==> src/rtl/alu_exec_ctrl_if.sv <==
// Bundle of issue-side request/response signals and the ALU_32 drive/return
// signals used by the multicycle execute sequencer.
interface alu_exec_ctrl_if;
  logic        start;
  logic [4:0]  FS;
  logic [4:0]  SHAMT;
  logic [31:0] S;
  logic [31:0] T;
  logic        ready;
  logic        done;
  logic        div0;
  logic [31:0] alu_S;
  logic [31:0] alu_T;
  logic [4:0]  alu_FS;
  logic [4:0]  alu_SHAMT;
  logic [31:0] alu_Y_hi;
  logic [31:0] alu_Y_lo;
  logic        alu_C;
  logic        alu_V;
  logic        alu_N;
  logic        alu_Z;
  logic [31:0] result;
  logic [31:0] HI;
  logic [31:0] LO;
  logic        C;
  logic        V;
  logic        N;
  logic        Z;

  // Requester plus ALU_32 side of the link.
  modport master (
    output start, FS, SHAMT, S, T,
    output alu_Y_hi, alu_Y_lo, alu_C, alu_V, alu_N, alu_Z,
    input  ready, done, div0, alu_S, alu_T, alu_FS, alu_SHAMT,
    input  result, HI, LO, C, V, N, Z
  );

  // Sequencer side of the link.
  modport slave (
    input  start, FS, SHAMT, S, T,
    input  alu_Y_hi, alu_Y_lo, alu_C, alu_V, alu_N, alu_Z,
    output ready, done, div0, alu_S, alu_T, alu_FS, alu_SHAMT,
    output result, HI, LO, C, V, N, Z
  );
endinterface

==> src/rtl/alu_exec_ctrl.sv <==
// Multicycle execute-stage sequencer: holds registered operands on ALU_32 for
// a per-class latency, then captures HI/LO or result plus flags.
module alu_exec_ctrl #(
  parameter int ALU_LAT = 1,
  parameter int MPY_LAT = 3,
  parameter int DIV_LAT = 6
) (
  input logic          clk,
  input logic          reset,
  alu_exec_ctrl_if.slave bus
);

  localparam logic [4:0] FS_MPY = 5'h1E;
  localparam logic [4:0] FS_DIV = 5'h1F;
  localparam logic [3:0] ALU_CNT = 4'(ALU_LAT - 1);
  localparam logic [3:0] MPY_CNT = 4'(MPY_LAT - 1);
  localparam logic [3:0] DIV_CNT = 4'(DIV_LAT - 1);

  typedef enum logic [1:0] {IDLE, EXEC, DONE} state_t;

  state_t      state, state_next;
  logic [3:0]  count;
  logic        accept;
  logic        div_zero;
  logic        capture;
  logic        long_op;
  logic [3:0]  load_count;

  assign long_op = (bus.alu_FS == FS_MPY) || (bus.alu_FS == FS_DIV);

  always_comb begin
    load_count = ALU_CNT;
    if (bus.FS == FS_MPY)      load_count = MPY_CNT;
    else if (bus.FS == FS_DIV) load_count = DIV_CNT;
  end

  always_ff @(posedge clk) begin
    if (reset) state <= IDLE;
    else       state <= state_next;
  end

  // A divide by zero skips EXEC entirely so the requester learns of it at once.
  always_comb begin
    state_next = state;
    accept     = 1'b0;
    div_zero   = 1'b0;
    capture    = 1'b0;
    case (state)
      IDLE: begin
        if (bus.start) begin
          accept = 1'b1;
          if (bus.FS == FS_DIV && bus.T == 32'd0) begin
            div_zero   = 1'b1;
            state_next = DONE;
          end else begin
            state_next = EXEC;
          end
        end
      end
      EXEC: begin
        if (count == 4'd0) begin
          capture    = 1'b1;
          state_next = DONE;
        end
      end
      DONE:    state_next = IDLE;
      default: state_next = IDLE;
    endcase
  end

  assign bus.ready = (state == IDLE);
  assign bus.done  = (state == DONE);

  always_ff @(posedge clk) begin
    if (reset) begin
      count         <= 4'd0;
      bus.div0      <= 1'b0;
      bus.alu_S     <= 32'd0;
      bus.alu_T     <= 32'd0;
      bus.alu_FS    <= 5'd0;
      bus.alu_SHAMT <= 5'd0;
      bus.result    <= 32'd0;
      bus.HI        <= 32'd0;
      bus.LO        <= 32'd0;
      bus.C         <= 1'b0;
      bus.V         <= 1'b0;
      bus.N         <= 1'b0;
      bus.Z         <= 1'b0;
    end else begin
      if (accept) begin
        bus.alu_S     <= bus.S;
        bus.alu_T     <= bus.T;
        bus.alu_FS    <= bus.FS;
        bus.alu_SHAMT <= bus.SHAMT;
        count         <= load_count;
      end else if (state == EXEC && count != 4'd0) begin
        count <= count - 4'd1;
      end

      if (div_zero)           bus.div0 <= 1'b1;
      else if (state == DONE) bus.div0 <= 1'b0;

      // The ALU leaves carry undefined for multiply/divide, so force C/V low.
      if (capture) begin
        if (long_op) begin
          bus.HI <= bus.alu_Y_hi;
          bus.LO <= bus.alu_Y_lo;
          bus.C  <= 1'b0;
          bus.V  <= 1'b0;
        end else begin
          bus.result <= bus.alu_Y_lo;
          bus.C      <= bus.alu_C;
          bus.V      <= bus.alu_V;
        end
        bus.N <= bus.alu_N;
        bus.Z <= bus.alu_Z;
      end
    end
  end

endmodule

==> src/flat_wrapper.sv <==
// flat-port wrapper written by rule: the top's interface ports become plain ports
module alu_exec_ctrl_flat 
#(
  parameter int ALU_LAT = 1,
  parameter int MPY_LAT = 3,
  parameter int DIV_LAT = 6
)
  (clk, reset, bus_start, bus_FS, bus_SHAMT, bus_S, bus_T, bus_alu_Y_hi, bus_alu_Y_lo, bus_alu_C, bus_alu_V, bus_alu_N, bus_alu_Z, bus_ready, bus_done, bus_div0, bus_alu_S, bus_alu_T, bus_alu_FS, bus_alu_SHAMT, bus_result, bus_HI, bus_LO, bus_C, bus_V, bus_N, bus_Z);
  alu_exec_ctrl_if bus_i ();
  input logic clk;
  input logic reset;
  input wire logic [$bits(bus_i.start)-1:0] bus_start;
  input wire logic [$bits(bus_i.FS)-1:0] bus_FS;
  input wire logic [$bits(bus_i.SHAMT)-1:0] bus_SHAMT;
  input wire logic [$bits(bus_i.S)-1:0] bus_S;
  input wire logic [$bits(bus_i.T)-1:0] bus_T;
  input wire logic [$bits(bus_i.alu_Y_hi)-1:0] bus_alu_Y_hi;
  input wire logic [$bits(bus_i.alu_Y_lo)-1:0] bus_alu_Y_lo;
  input wire logic [$bits(bus_i.alu_C)-1:0] bus_alu_C;
  input wire logic [$bits(bus_i.alu_V)-1:0] bus_alu_V;
  input wire logic [$bits(bus_i.alu_N)-1:0] bus_alu_N;
  input wire logic [$bits(bus_i.alu_Z)-1:0] bus_alu_Z;
  output wire logic [$bits(bus_i.ready)-1:0] bus_ready;
  output wire logic [$bits(bus_i.done)-1:0] bus_done;
  output wire logic [$bits(bus_i.div0)-1:0] bus_div0;
  output wire logic [$bits(bus_i.alu_S)-1:0] bus_alu_S;
  output wire logic [$bits(bus_i.alu_T)-1:0] bus_alu_T;
  output wire logic [$bits(bus_i.alu_FS)-1:0] bus_alu_FS;
  output wire logic [$bits(bus_i.alu_SHAMT)-1:0] bus_alu_SHAMT;
  output wire logic [$bits(bus_i.result)-1:0] bus_result;
  output wire logic [$bits(bus_i.HI)-1:0] bus_HI;
  output wire logic [$bits(bus_i.LO)-1:0] bus_LO;
  output wire logic [$bits(bus_i.C)-1:0] bus_C;
  output wire logic [$bits(bus_i.V)-1:0] bus_V;
  output wire logic [$bits(bus_i.N)-1:0] bus_N;
  output wire logic [$bits(bus_i.Z)-1:0] bus_Z;
  assign bus_i.start = bus_start;
  assign bus_i.FS = bus_FS;
  assign bus_i.SHAMT = bus_SHAMT;
  assign bus_i.S = bus_S;
  assign bus_i.T = bus_T;
  assign bus_i.alu_Y_hi = bus_alu_Y_hi;
  assign bus_i.alu_Y_lo = bus_alu_Y_lo;
  assign bus_i.alu_C = bus_alu_C;
  assign bus_i.alu_V = bus_alu_V;
  assign bus_i.alu_N = bus_alu_N;
  assign bus_i.alu_Z = bus_alu_Z;
  assign bus_ready = bus_i.ready;
  assign bus_done = bus_i.done;
  assign bus_div0 = bus_i.div0;
  assign bus_alu_S = bus_i.alu_S;
  assign bus_alu_T = bus_i.alu_T;
  assign bus_alu_FS = bus_i.alu_FS;
  assign bus_alu_SHAMT = bus_i.alu_SHAMT;
  assign bus_result = bus_i.result;
  assign bus_HI = bus_i.HI;
  assign bus_LO = bus_i.LO;
  assign bus_C = bus_i.C;
  assign bus_V = bus_i.V;
  assign bus_N = bus_i.N;
  assign bus_Z = bus_i.Z;
  alu_exec_ctrl #(.ALU_LAT(ALU_LAT), .MPY_LAT(MPY_LAT), .DIV_LAT(DIV_LAT)) u_core (.clk(clk), .reset(reset), .bus(bus_i));
endmodule
==> config.mk <==
export PLATFORM = ihp-sg13g2
export DESIGN_NAME = alu_exec_ctrl_flat
export DESIGN_NICKNAME = d
export VERILOG_FILES = /design/src/rtl/alu_exec_ctrl_if.sv /design/src/rtl/alu_exec_ctrl.sv /design/src/flat_wrapper.sv
export SDC_FILE = /design/constraint.sdc
export NUM_CORES = 1
export LEC_CHECK = 0
export ABC_AREA = 1
export BUFFER_PORTS_ARGS = -buffer_cell sg13g2_buf_2
export CORE_MARGIN = 18
export CORE_UTILIZATION = 25
export DETAILED_ROUTE_END_ITERATION = 16
export PLACE_DENSITY = 0.51
export SETUP_SLACK_MARGIN = 0.5
export SKIP_LAST_GASP = 1
export SLEW_MARGIN = 20
export SYNTH_ARGS = -nofsm -noshare
export SYNTH_HDL_FRONTEND = slang
export SYNTH_SLANG_ARGS = --single-unit
==> constraint.sdc <==
create_clock -name clk -period 1.75 [get_ports clk]
set_clock_uncertainty 0.1 [all_clocks]
set_input_delay 0.35 -clock clk [delete_from_list [all_inputs] [get_ports clk]]
set_output_delay 0.35 -clock clk [all_outputs]
set_load 0.005 [all_outputs]
==> ihp-sg13g2_excerpts/config.mk <==
# From ihp-sg13g2/config.mk (excerpt)
# The design's config.mk overrides what is set with ?=.
export DONT_USE_CELLS += \
sg13g2_lgcp_1 \
sg13g2_sighold \
sg13g2_slgcp_1 \
sg13g2_dfrbp_2
export CORE_MARGIN ?= 17.5
export PLACE_DENSITY ?= 0.65
export MIN_ROUTING_LAYER    ?= Metal2
export MAX_ROUTING_LAYER    ?= Metal5
==> ihp-sg13g2_excerpts/tech.lef <==
# From ihp-sg13g2/lef/sg13g2_tech.lef (excerpt)
LAYER Metal2
  TYPE ROUTING ;
  DIRECTION VERTICAL ;
  PITCH 0.48 ;
  WIDTH 0.20 ;
END Metal2
LAYER Metal3
  TYPE ROUTING ;
  DIRECTION HORIZONTAL ;
  PITCH 0.42 ;
  WIDTH 0.20 ;
END Metal3
LAYER Metal4
  TYPE ROUTING ;
  DIRECTION VERTICAL ;
  PITCH 0.48 ;
  WIDTH 0.20 ;
END Metal4
LAYER Metal5
  TYPE ROUTING ;
  DIRECTION HORIZONTAL ;
  PITCH 0.42 ;
  WIDTH 0.20 ;
END Metal5
# From ihp-sg13g2/lef/sg13g2_stdcell.lef (excerpt)
SITE CoreSite
  CLASS CORE ;
  SIZE 0.48 BY 3.78 ;
END CoreSite
==> ihp-sg13g2_excerpts/setRC.tcl <==
# From ihp-sg13g2/setRC.tcl (excerpt)
# Resistance in kohm and capacitance in pF, per um of wire. Final timing uses extracted values instead.
set_layer_rc -layer Metal2 -resistance 2.53519E-03 -capacitance 1.69121E-04
set_layer_rc -layer Metal3 -resistance 1.54329E-03 -capacitance 1.82832E-04
set_layer_rc -layer Metal4 -resistance 6.31424E-04 -capacitance 1.66454E-04
set_layer_rc -layer Metal5 -resistance 6.84051E-04 -capacitance 8.57431E-05
set_wire_rc -signal -resistance 2.07259E-03 -capacitance 1.73072E-04
set_wire_rc -clock -resistance 2.48603E-03 -capacitance 1.44812E-04
==> ihp-sg13g2_excerpts/cells.lib <==
/* Excerpt of the cell library that the flow read, with its values unchanged. Cells: for some kinds
   of gate, the type with the most total area after synthesis of the first run. It also covers part
   of the worst setup path after layout of the first run. Some of that path's arcs have their delay
   table, with only the index points near the path's slews and loads. Other cells, attributes and
   tables are omitted. */
/* ihp-sg13g2/lib/sg13g2_stdcell_typ_1p20V_25C.lib */
library (sg13g2_stdcell_typ_1p20V_25C) {
  delay_model : table_lookup;
  capacitive_load_unit (1,pf);
  leakage_power_unit : "1pW";
  time_unit : "1ns";
  voltage_unit : "1V";
  nom_temperature : 25;
  nom_voltage : 1.2;
  operating_conditions (sg13g2_stdcell_typ_1p20V_25C) {
    process : 1;
    temperature : 25;
    voltage : 1.2;
  }
  lu_table_template (TIMING_DELAY_7x7ds1) {
    variable_1 : input_net_transition;
    variable_2 : total_output_net_capacitance;
  }
  cell (sg13g2_a21oi_1) {
    area : 9.072;
    cell_leakage_power : 114.477;
    pin (Y) {
      direction : "output";
      function : "!((A1*A2)+B1)";
    }
    pin (A1) {
      direction : "input";
      capacitance : 0.00301392;
      rise_capacitance : 0.00298592;
      fall_capacitance : 0.00304192;
    }
    pin (A2) {
      direction : "input";
      capacitance : 0.00304949;
      rise_capacitance : 0.00309582;
      fall_capacitance : 0.00300316;
    }
    pin (B1) {
      direction : "input";
      capacitance : 0.00287829;
      rise_capacitance : 0.0029488;
      fall_capacitance : 0.00280779;
    }
  }
  cell (sg13g2_buf_1) {
    area : 7.2576;
    pin (X) {
      direction : "output";
      function : "A";
      timing () {
        related_pin : "A";
        timing_sense : positive_unate;
        timing_type : combinational;
        cell_fall (TIMING_DELAY_7x7ds1) {
          index_1 ("0.0186, 0.0966");
          index_2 ("0.001, 0.0234");
          values ( \
            "0.0526983, 0.107891", \
            "0.0854813, 0.142136" \
          );
        }
      }
    }
    pin (A) {
      direction : "input";
      capacitance : 0.00226339;
      rise_capacitance : 0.00229273;
      fall_capacitance : 0.00223405;
    }
  }
  cell (sg13g2_buf_2) {
    area : 9.072;
    pin (X) {
      direction : "output";
      function : "A";
      timing () {
        related_pin : "A";
        timing_sense : positive_unate;
        timing_type : combinational;
        cell_rise (TIMING_DELAY_7x7ds1) {
          index_1 ("0.0186, 0.0966");
          index_2 ("0.001, 0.0468");
          values ( \
            "0.0560683, 0.126202", \
            "0.0935084, 0.164723" \
          );
        }
      }
    }
    pin (A) {
      direction : "input";
      capacitance : 0.00261926;
      rise_capacitance : 0.002663;
      fall_capacitance : 0.00257552;
    }
  }
  cell (sg13g2_buf_8) {
    area : 23.5872;
    pin (X) {
      direction : "output";
      function : "A";
      timing () {
        related_pin : "A";
        timing_sense : positive_unate;
        timing_type : combinational;
        cell_fall (TIMING_DELAY_7x7ds1) {
          index_1 ("0.0186, 0.0966");
          index_2 ("0.001, 0.1872, 0.312");
          values ( \
            "0.0630408, 0.128584, 0.164302", \
            "0.100198, 0.166951, 0.202729" \
          );
        }
      }
    }
    pin (A) {
      direction : "input";
      capacitance : 0.00856578;
      rise_capacitance : 0.00870885;
      fall_capacitance : 0.00842272;
    }
  }
  cell (sg13g2_dfrbpq_1) {
    area : 48.9888;
    cell_leakage_power : 510.516;
    pin (Q) {
      direction : "output";
      function : "IQ";
    }
    pin (CLK) {
      direction : "input";
      capacitance : 0.00276968;
      rise_capacitance : 0.00296935;
      fall_capacitance : 0.00253673;
    }
    pin (D) {
      direction : "input";
      capacitance : 0.00141962;
      rise_capacitance : 0.00140953;
      fall_capacitance : 0.00142972;
    }
    pin (RESET_B) {
      direction : "input";
      capacitance : 0.00508666;
      rise_capacitance : 0.00509659;
      fall_capacitance : 0.00507838;
    }
    ff (IQ,IQN) {
      clear : "RESET_B'";
      clocked_on : "CLK";
      next_state : "D";
    }
  }
  cell (sg13g2_dfrbpq_2) {
    area : 50.8032;
    pin (Q) {
      direction : "output";
      function : "IQ";
      timing () {
        related_pin : "CLK";
        timing_sense : non_unate;
        timing_type : rising_edge;
        cell_fall (TIMING_DELAY_7x7ds1) {
          index_1 ("0.0186, 0.0966, 0.174");
          index_2 ("0.001, 0.0468, 0.078");
          values ( \
            "0.166796, 0.229169, 0.264228", \
            "0.204373, 0.266674, 0.301771", \
            "0.229688, 0.291984, 0.327085" \
          );
        }
      }
    }
    pin (CLK) {
      direction : "input";
      capacitance : 0.00277906;
      rise_capacitance : 0.00297907;
      fall_capacitance : 0.00254571;
    }
    pin (D) {
      direction : "input";
      capacitance : 0.00142328;
      rise_capacitance : 0.00141333;
      fall_capacitance : 0.00143324;
    }
    pin (RESET_B) {
      direction : "input";
      capacitance : 0.00513072;
      rise_capacitance : 0.00514108;
      fall_capacitance : 0.00512209;
    }
    ff (IQ,IQN) {
      clear : "RESET_B'";
      clocked_on : "CLK";
      next_state : "D";
    }
  }
  cell (sg13g2_inv_1) {
    area : 5.4432;
    cell_leakage_power : 63.0032;
    pin (Y) {
      direction : "output";
      function : "!(A)";
    }
    pin (A) {
      direction : "input";
      capacitance : 0.00286745;
      rise_capacitance : 0.0029192;
      fall_capacitance : 0.00281571;
    }
  }
  cell (sg13g2_nor2_2) {
    area : 10.8864;
    pin (Y) {
      direction : "output";
      function : "!(A+B)";
      timing () {
        related_pin : "A";
        timing_sense : negative_unate;
        timing_type : combinational;
        cell_rise (TIMING_DELAY_7x7ds1) {
          index_1 ("0.0186, 0.0966, 0.174");
          index_2 ("0.001, 0.0234");
          values ( \
            "0.0393946, 0.106203", \
            "0.0627281, 0.136898", \
            "0.0745904, 0.16073" \
          );
        }
      }
    }
    pin (A) {
      direction : "input";
      capacitance : 0.00580332;
      rise_capacitance : 0.0057576;
      fall_capacitance : 0.00584904;
    }
    pin (B) {
      direction : "input";
      capacitance : 0.00560432;
      rise_capacitance : 0.00575112;
      fall_capacitance : 0.00545751;
    }
  }
  cell (sg13g2_o21ai_1) {
    area : 9.072;
    cell_leakage_power : 126.64;
    pin (Y) {
      direction : "output";
      function : "!((A1+A2)*B1)";
    }
    pin (A1) {
      direction : "input";
      capacitance : 0.00337155;
      rise_capacitance : 0.00346418;
      fall_capacitance : 0.00327892;
    }
    pin (A2) {
      direction : "input";
      capacitance : 0.0033406;
      rise_capacitance : 0.00352754;
      fall_capacitance : 0.00315366;
    }
    pin (B1) {
      direction : "input";
      capacitance : 0.00320963;
      rise_capacitance : 0.00329962;
      fall_capacitance : 0.00311964;
    }
  }
}
==> Yosys cells after proc, flatten, opt, wreduce, memory -nomap -nowiden <==
Cells that the tools add are included.
{ "op_classes": {"n_bitwise": 1, "mux": 19, "eq_ne": 8, "add_sub_neg": 1, "n_reduce_logical": 12} }
{ "op_table": {"columns": ["op", "n"], "rows": [
  ["logical NOT 32 bit", 1],
  ["== test 5 bit (second input constant)", 4],
  ["two-way mux 4 bit", 3],
  ["two-way mux 1 bit", 11],
  ["two-way mux 2 bit", 3],
  ["AND reduction 2 bit", 3],
  ["logical NOT 4 bit", 1],
  ["one-hot mux 2 bit (2 select lines)", 1],
  ["nonzero test 2 bit", 2],
  ["nonzero test 4 bit", 1],
  ["subtractor 4 x 1 -> 4 bit (second input constant)", 1],
  ["two-way mux 3 bit", 1],
  ["== test 2 x 1 -> 1 bit (second input constant)", 1],
  ["== test 2 bit (second input constant)", 1],
  ["logical AND 1 bit", 2],
  ["logical NOT 2 bit", 1],
  ["inequality test 2 x 1 -> 1 bit (second input constant)", 1],
  ["inequality test 2 bit (second input constant)", 1],
  ["logical OR 1 bit", 1],
  ["inverter 1 bit", 1]
]} }
{ "totals": {"inputBits": 145, "output_inout_bits": 177, "regBits": 181} }

==> Logic depth before layout (Yosys ltp) <==
Gate-level depths: netlist of the first run.
{ "depth": {"ltp_word": 6, "mapped_depth": 9} }

==> Worst setup path before layout of the first run <==
OpenSTA, ideal clock, no wires.
{ "synth_timing": {"path_kind": "input-to-reg", "start": "input port reset", "end": "register, netlist name u_core.bus.alu_S[10]", "setup_time_ns": 0.124, "setup_slack_ns": 0.564, "cell_stages": 6, "t_arrival_ns": 0.962, "path_cell_list": "buf_1 -> inv_1 -> buf_1 -> buf_1 -> o21ai_1 -> a21oi_1"} }
{ "synth_rtl": {"columns": ["item", "line", "source"], "rows": [
  ["start: declaration", "flat_wrapper.sv:11", "input logic reset;"]
]} }

==> Worst setup path after layout of the first run <==
{ "layout_timing": {"start": "register u_core.state[0]", "end": "output port bus_done"} }
{ "layout_between": {"elab_chain_len": 1} }
{ "layout_lines": {"columns": ["item", "line", "source"], "rows": [
  ["start: declaration", "alu_exec_ctrl.sv:21", "state_t state, state_next;"],
  ["start signal: assignment", "alu_exec_ctrl.sv:39", "else state <= state_next;"],
  ["== test 2 bit", "alu_exec_ctrl.sv:72", "assign bus.done = (state == DONE);"],
  ["end: declaration", "flat_wrapper.sv:24", "output wire logic [$bits(bus_i.done)-1:0] bus_done;"]
]} }
Every way passes these cells.

==> The excerpt's cells in the synthesized netlist of the first run <==
{ "synth_cell_usage": {"columns": ["lib_cell", "n", "area_um2"], "rows": [
  ["dfrbpq_1", 181, 8867.0],
  ["o21ai_1", 179, 1623.9],
  ["a21oi_1", 176, 1596.7],
  ["inv_1", 183, 996.1],
  ["buf_1", 36, 261.3],
  ["buf_8", 6, 141.5],
  ["buf_2", 6, 54.4],
  ["nor2_2", 2, 21.8],
  ["other types (14)", 97, 856.3],
  ["total", 866, 14418.9]
]} }

==> Slew, load and delay along the final worst setup path of the first run <==
Loads are pin plus wire capacitance. Wire resistance can move a delay away from a plain table lookup.
{ "layout_path_start": {"path_kind": "reg-to-output", "launch_clk_at_ns": 0.3756} }
{ "layout_path_arcs": {"columns": ["lib_cell", "pins", "edges", "input_wire_delay_ns", "input_transition_ns", "fanout", "load_pF", "cell_delay_ns"], "rows": [
  ["dfrbpq_2", "CLK -> Q", "rise -> fall", 0.0000, 0.0324, 3, 0.0146, 0.1919],
  ["buf_1", "A -> X", "fall -> fall", 0.0001, 0.0354, 1, 0.0102, 0.0825],
  ["buf_8", "A -> X", "fall -> fall", 0.0002, 0.0407, 3, 0.0173, 0.0792],
  ["nor2_2", "A -> Y", "fall -> rise", 0.0004, 0.0226, 1, 0.0056, 0.0545],
  ["buf_2", "A -> X", "rise -> rise", 0.0001, 0.0436, 1, 0.0123, 0.0854]
]} }
{ "layout_capture": {"t_arrival_ns": 0.8702, "required_ns": 1.3000, "setup_slack_ns": 0.4298} }

==> results.md, run 1 <==
* GRT Util Overall at just under 7%
* CTS tree: done
* Mean area per synthesized cell at between 15 and 20 sq um
* Pins over their fanout limit at 1
* CTS sink cnt at around 180
* Detailed Route WL at 39900 microns
* Setup CP Type: flop to primary output
* Metal2 Resource Use GR at 15.3%
* Initial core utilization at 25.3%
* Clock buffer depth at 3
* Hold_sp: bus_alu_N
* Final Slew Violations at 0
* Synth cell types at 22
* Routed via count at around 7400
* Setup crit end: bus_done
* Number of diodes at 0
* Cells after synthesis at just under 900
* R2r endpoint: u_core.bus.result[13]
* Unrepaired setup endpoints after global routing: true
* Post-synthesis sequential area ratio at about 60%
* WL Metal4 at about 280 microns
* CTS buffer count at around 50
* Clk Tree Root Cell: buf_8
* TritonRoute pass-1 iters at 4
* Die ar. at between 70000 and 80000 sq um
* Core footprint at roughly 57000 sq um
* Failing checks: fanout limit
* Global-route wire length before repair at between 50000 and 60000 microns
* Metal2 wire length at 20200 microns
* Worst-path clk slew at approximately 0.030 ns
* Reg-to-reg slack, setup at 0.45 ns
* GR peak layer: Metal2
* Fin crit share at 75.4%
* # setup viols final at 0
* Fmax achieved at 757 MHz
* Period minus WS final at 1.32 ns
* Status: finished with violations
* DR WL/cell at 26.3 microns
* Pwr dens at approximately 500 nW/um^2
* Share of cells above drive strength 1 at between 30% and 40%
* FF+latch count, synth at 181
* Die W at 276 microns
* Slew margin rel. at 90.7%
* Critical Path Fanout Max at 3
* Vias in the first global route at 7895
* Gpl congestion at between 0.5 and 0.6
* PortBufs at 321
* # Taps at 0
* IR Drop Worst-Case VDD at about 6.7 mV
* Die height at 276 microns
* CP Capture Type: primary output
* Arrival @ worst endpoint at a little under 0.9 ns
* Critical Path RT at ~1.3 ns
* Cell Area, Synth at around 14000 sq um
* Setup tns final at 0 ns
* Clock latency on the worst-skew pair at roughly 0.38 ns
* Routing usage on Metal3 at 12.0%
* Hpwl dp at 31900 microns
* Row cnt at 63
* Final hold vios at 0
* ANT nets after route at 0
* Min-Delay Path Class: input port to flop
* Grt total ovfl at 0
* GR Layer Usage Metal4 at 0%
* Leakage power at 2320 nW
* Metal3 WL post-DR at roughly 19000 microns
* Nets at 1651
* Antenna violations before repair at 0
* Crit path from: u_core.state[0]
* R2R depth at 11
* Via density at about 5
* Placed insts at 1418
* Synth Flop Type: dfrbpq_1
* Startpoint Class: flop
* Synth-to-Final Area Change at 54.4%
* IO Pins at 322
* Fin cells at between 1500 and 2000
* Post-route DRC at 0
* Synth warnings at 1
* Max_cap viols at 0
* Slew @ Worst Pin at 0.234 ns
* Largest net degree at the start of global routing at 17
* Reg2Reg Launch Point: u_core.state[0]
* H-tree Lvls at 5
* DRT iter0 DRCs at between 300 and 400
## how the worst min path moves through the flow
stage	endpoint	slack (ns)	depth (start not counted)
CTS	u_core.bus.N	0.02	3
global route	u_core.bus.N	0.007	3
finish	u_core.bus.N	0.05	3
detailed placement	u_core.bus.alu_T[26]	0.18	2
floorplan	u_core.bus.alu_S[20]	0.17	2
global placement	u_core.bus.alu_T[28]	0.17	2
## Yosys cell counts, types with 3 or more instances
cell        n  share of area [%]
nor2_1     30                1.5
a22oi_1     3               0.23
nand3_1     6               0.38
dfrbpq_1  181                 61
nor2b_1     4               0.25
and2_1      3               0.19
buf_2       6               0.38
nand2_1    25                1.3
nor3_1      6               0.38
o21ai_1   179                 11
buf_8       6               0.98
buf_1      36                1.8
buf_4      10                1.0
inv_1     183                6.9
nand2_2     3               0.23
a21oi_1   176                 11
## layout make-up
| cell class | count | area (sq um) |
|---|---|---|
| multi-input combinational | 443 | 4000 |
| tie | 181 | 1310 |
| clock inverter | 11 | 59.9 |
| sequential | 181 | 8870 |
| inverter | 183 | 1010 |
| fill | 3615 | 34800 |
| clock buffer | 49 | 1500 |
| timing repair buffer | 467 | 5510 |
## routing by layer
layer | share of wire [%] | vias to the layer above
Metal1 | - | 4076
Metal2 | 51 | 3262
Metal3 | 49 | 51
Metal4 | 0.70 | 0
Metal5 | 0 | -
## worst max-delay path, cell delays in order (launching register included)
cell,delay (ns)
dfrbpq_2,0.19
buf_1,0.08
buf_8,0.08
nor2_2,0.05
buf_2,0.09
## flip-flops by register name (all words and copies together), names as in the netlist
name,flops
u_core.bus.alu_SHAMT,5
u_core.bus.alu_S,32
u_core.bus.alu_T,32
u_core.bus.div0,1
u_core.bus.result,32
u_core.bus.LO,32
u_core.bus.C,1
u_core.bus.N,1
u_core.count,4
u_core.bus.Z,1
u_core.state,2
u_core.bus.V,1
u_core.bus.HI,32
u_core.bus.alu_FS,5
## cell families after synthesis
family	Yosys count	synth area share [%]
DFF	181	61.5
other	1	0.0503
and+or+nand+nor	85	4.81
buffers and inverters	241	11.1
AOI/OAI and AO/OA	358	22.6
## stage by stage
step                      hold WS (ns)  util (%)  cell area (sq um)  power [mW]  setup WS (ns)
after detailed placement         0.179      33.3              19000        7.00          0.251
after global routing           0.00690      39.0              22300        11.7          0.309
final                           0.0455      39.0              22300        11.2          0.430
after global placement           0.175      33.3              19000        7.00          0.273
after CTS                       0.0179      37.7              21500        11.3          0.427
after floorplan                  0.173         -              15700        6.46          0.564
## where the power goes
group,internal [mW],total [mW],switching [mW]
logic,0.510,1.05,0.542
registers,5.95,6.04,0.0981
clock network,2.73,4.15,1.41
total,9.19,11.2,2.06
## placed cells by master (no fill, tap or decap), drive strengths merged, types with 3 or more instances in the layout
| master | instances |
|---|---|
| buf | 516 |
| inv | 194 |
| tiehi | 181 |
| dfrbpq | 181 |
| o21ai | 179 |
| a21oi | 176 |
| nor2 | 32 |
| nand2 | 28 |
| nor3 | 7 |
| nand3 | 6 |
| nor2b | 4 |
| and2 | 3 |
| a22oi | 3 |
## repair_timing
| action | CTS | global route |
|---|---|---|
| hold buffers | 0 | 0 |
| gates resized for setup | 104 | 62 |
| endpoints found under the setup margin | 162 | 155 |
| pin swaps | 26 | 34 |
| setup buffers | 20 | 17 |
Note: power is estimated with default switching activity, not from simulation.
==> run 2: changes to the inputs <==
--- a/config.mk
+++ b/config.mk
@@ -5,12 +5,12 @@
 export SDC_FILE = /design/constraint.sdc
 export NUM_CORES = 1
 export LEC_CHECK = 0
-export ABC_AREA = 1
+export ABC_AREA = 0
 export BUFFER_PORTS_ARGS = -buffer_cell sg13g2_buf_2
 export CORE_MARGIN = 18
 export CORE_UTILIZATION = 25
 export DETAILED_ROUTE_END_ITERATION = 16
-export PLACE_DENSITY = 0.51
+export PLACE_DENSITY = 0.52
 export SETUP_SLACK_MARGIN = 0.5
 export SKIP_LAST_GASP = 1
 export SLEW_MARGIN = 20
==> constraint.sdc (replaced) <==
create_clock -name clk -period 1.1 [get_ports clk]
set_clock_uncertainty 0.1 [all_clocks]
set_input_delay 0.22 -clock clk [delete_from_list [all_inputs] [get_ports clk]]
set_output_delay 0.22 -clock clk [all_outputs]
set_load 0.005 [all_outputs]
==> results.md, run 2 <==
* CTS tree: done
* Synth cell types at 28 (+27%)
* Critical Path, Cell by Cell: nand4_1 -> nor4_2 -> buf_8 -> buf_8 -> buf_16 -> nand2_1 -> a21oi_1
* Slew margin rel. at 89.4% (-1.3 points)
* Share of cells above drive strength 1 at 50.5% (+19 points)
* Row cnt at 63 (unchanged)
* Vias in the first global route at 9113 (+15%)
* Failing checks: hold timing, fanout limit, setup timing
* DR WL/cell at 25.1 microns (-4.7%)
* CP Capture Type: flop
* Fmax achieved at 808 MHz
* Most common cell after layout, fill and taps aside: buf_2
* Post-synthesis sequential area ratio at 60.9% (-0.60 points)
* Largest net degree at the start of global routing at 17 (unchanged)
* Initial core utilization at 25.4% (+0.096 points)
* Pins over their fanout limit at 1 (unchanged)
* TritonRoute pass-1 iters at 4 (unchanged)
* Worst-path clk slew at 0.03 ns (about the same)
* Setup CP Type: flop to flop
* Global-route wire length before repair at 65200 microns (+12%)
* Arrival @ worst endpoint at 1.39 ns (+0.52 ns)
* Routed via count at 8534 (+15%)
* IR Drop Worst-Case VDD at 24.5 mV (+260%)
* Die W at 277 microns (+0.43%)
* ANT nets after route at 0 (unchanged)
* Fillers at 3273 (-9.5%)
* Max_cap viols at 0 (unchanged)
* Leakage power at 2100 nW (-9.8%)
* Most frequent cells in the layout: buf_2, buf_1, nand2_2
* Critical Path RT at 1.25 ns (-0.05 ns)
* CTS buffer count at 49 (unchanged)
* # setup viols final at 171 (+171)
* Leading area contributor after synthesis: dfrbpq_1
* Startpoint Class: flop
* Ranking of synthesized cells by area: dfrbpq_1, nand2_1, a21oi_1
* Slew @ Worst Pin at 0.265 ns (+0.0315 ns)
* IO Pins at 322 (unchanged)
* Critical-path top delay cell: dfrbpq_2
* Clock buffer depth at 3 (unchanged)
* Antenna violations before repair at 0 (unchanged)
* Clk Tree Root Cell: buf_8
* Metal3 WL post-DR at 21100 microns (+8.4%)
* Setup WS pre-CTS at -0.198 ns (-0.449 ns)
* CTS sink cnt at 181 (unchanged)
* FF+latch count, synth at 181 (unchanged)
* DRT iter0 DRCs at 313 (+0.64%)
* Via density at 4.71 (-3.4%)
* Synth warnings at 1 (unchanged)
* # Taps at 0 (unchanged)
* Cells after synthesis at 829 (-4.3%)
* Hpwl dp at 32400 microns (+1.7%)
* Die height at 277 microns (+0.43%)
* Final hold vios at 47 (+47)
* Metal2 wire length at 23900 microns (+18%)
* CP max stage delay at 0.19 ns (about the same)
* Synth-to-Final Area Change at 93.0%
* Grt total ovfl at 0 (unchanged)
* Nets at 1948 (+18%)
* PortBufs at 321 (unchanged)
* WL Metal4 at 480 microns (+73%)
* Pwr dens at 654 nW/um^2 (+29%)
* GRT Util Overall at 7.37% (+0.61 points)
* Number of diodes at 0 (unchanged)
* Critical Path Fanout Max at 8 (+5)
* Crit path max-delay family: simple AND/OR/NAND/NOR gates
* Min-Delay Path Class: input port to flop
* Period minus WS final at between 1 and 1.5 ns
* Final Slew Violations at 0 (unchanged)
* Fin crit share at 113%
* Hold_ws at -0.0740 ns (-0.120 ns)
* Critical path buffer and inverter count at 3 (unchanged)
* Detailed Route WL at 45500 microns (+14%)
* H-tree Lvls at 5 (unchanged)
* Clock latency on the worst-skew pair at 0.38 ns (about the same)
* Synth Flop Type: dfrbpq_1
* Post-route DRC at 0 (unchanged)
* Count leader, synth: nand2_1
* Placed inst area at 20500 sq um (+7.8%)
* Status: finished with violations
* Share of the synthesized area in the top cell type at 60.9% (-0.60 points)
* Worst Slack Setup Final at -0.138 ns (-0.568 ns)
* Most frequent cells after synthesis: nand2_1, dfrbpq_1, a21oi_1, buf_1
* Core footprint at 57400 sq um (+0.60%)
* Cell Area, Synth at 14600 sq um (+0.98%)
* Mean area per synthesized cell at 17.6 sq um (+5.5%)
* Unrepaired setup endpoints after global routing: true
* Most frequent CP cell: buf_8
* Gpl congestion at 0.577 (-1.9%)
* Finished Cell Area at 28100 sq um (+26%)
* Die ar. at 76900 sq um (+0.85%)
==> run 2: worst min-delay path, stage by stage <==
cell	delay (ns)
buf_2	0.06
nand3_1	0.04
a21oi_1	0.06
==> run 2: area by class of cell <==
class                      count  area, sq um  share of cell area [%]
inverter                       2         10.9                  0.0387
timing repair buffer         806         9960                    35.4
multi-input combinational    582         6220                    22.1
clock inverter                11         59.9                   0.213
clock buffer                  49         1500                    5.35
tie                          181         1310                    4.67
sequential                   181         9030                    32.1
==> run 2: repair_timing <==
action	4_1_cts	5_1_grt
gates resized for setup	238	203
endpoints found under the setup margin	358	358
setup buffers	143	63
hold buffers	99	1
pin swaps	51	89
hold endpoints to repair	176	49
==> run 2: power breakdown <==
group	switching, mW	internal (mW)
Clock	2.19	4.35
Sequential	0.107	9.31
Combinational	1.01	1.41
Total	3.31	15.1
==> run 2: metrics by stage <==
| stage | setup TNS, ns | std cells | power, mW | utilization [%] |
|---|---|---|---|---|
| after floorplan | -6.68 | 1009 | 10.1 | - |
| after global placement | -15.42 | 1446 | 10.9 | 35.7 |
| after detailed placement | -14.23 | 1446 | 10.9 | 35.7 |
| after CTS | -11.11 | 1748 | 18.2 | 45.9 |
| after global routing | -23.66 | 1812 | 19.0 | 49.0 |
| final | -10.69 | 1812 | 18.4 | 49.0 |
==> run 2: path summary, 6_finish.rpt <==
check                        from                end  slack (ns)  cells after the start
max          u_core.bus.alu_FS[4]  u_core.bus.LO[21]       -0.14                      7
min                     bus_alu_C       u_core.bus.C       -0.07                      3
max reg2reg  u_core.bus.alu_FS[4]  u_core.bus.LO[21]       -0.14                      7
min reg2reg     u_core.bus.HI[31]  u_core.bus.HI[31]        0.21                      2
==> run 2: logic make-up (layout without fill, tap and decap cells) <==
group	count (synthesis)	after routing	share of synthesized area, %
xor gates and xnor gates	1	1	0.0997
buffers and inverters	65	868	4.76
other	1	181	0.0498
DFF	181	181	60.9
AOI/OAI and AO/OA	187	187	12.8
and+or+nand+nor	394	394	21.4
==> run 2: per-layer routing <==
metal,GRT usage (%),vias to the layer above,part of all wire [%]
Metal3,12.5,74,46
Metal5,0,-,0
Metal2,17.4,3814,53
Metal1,-,4646,-
Metal4,0.0562,0,1.1
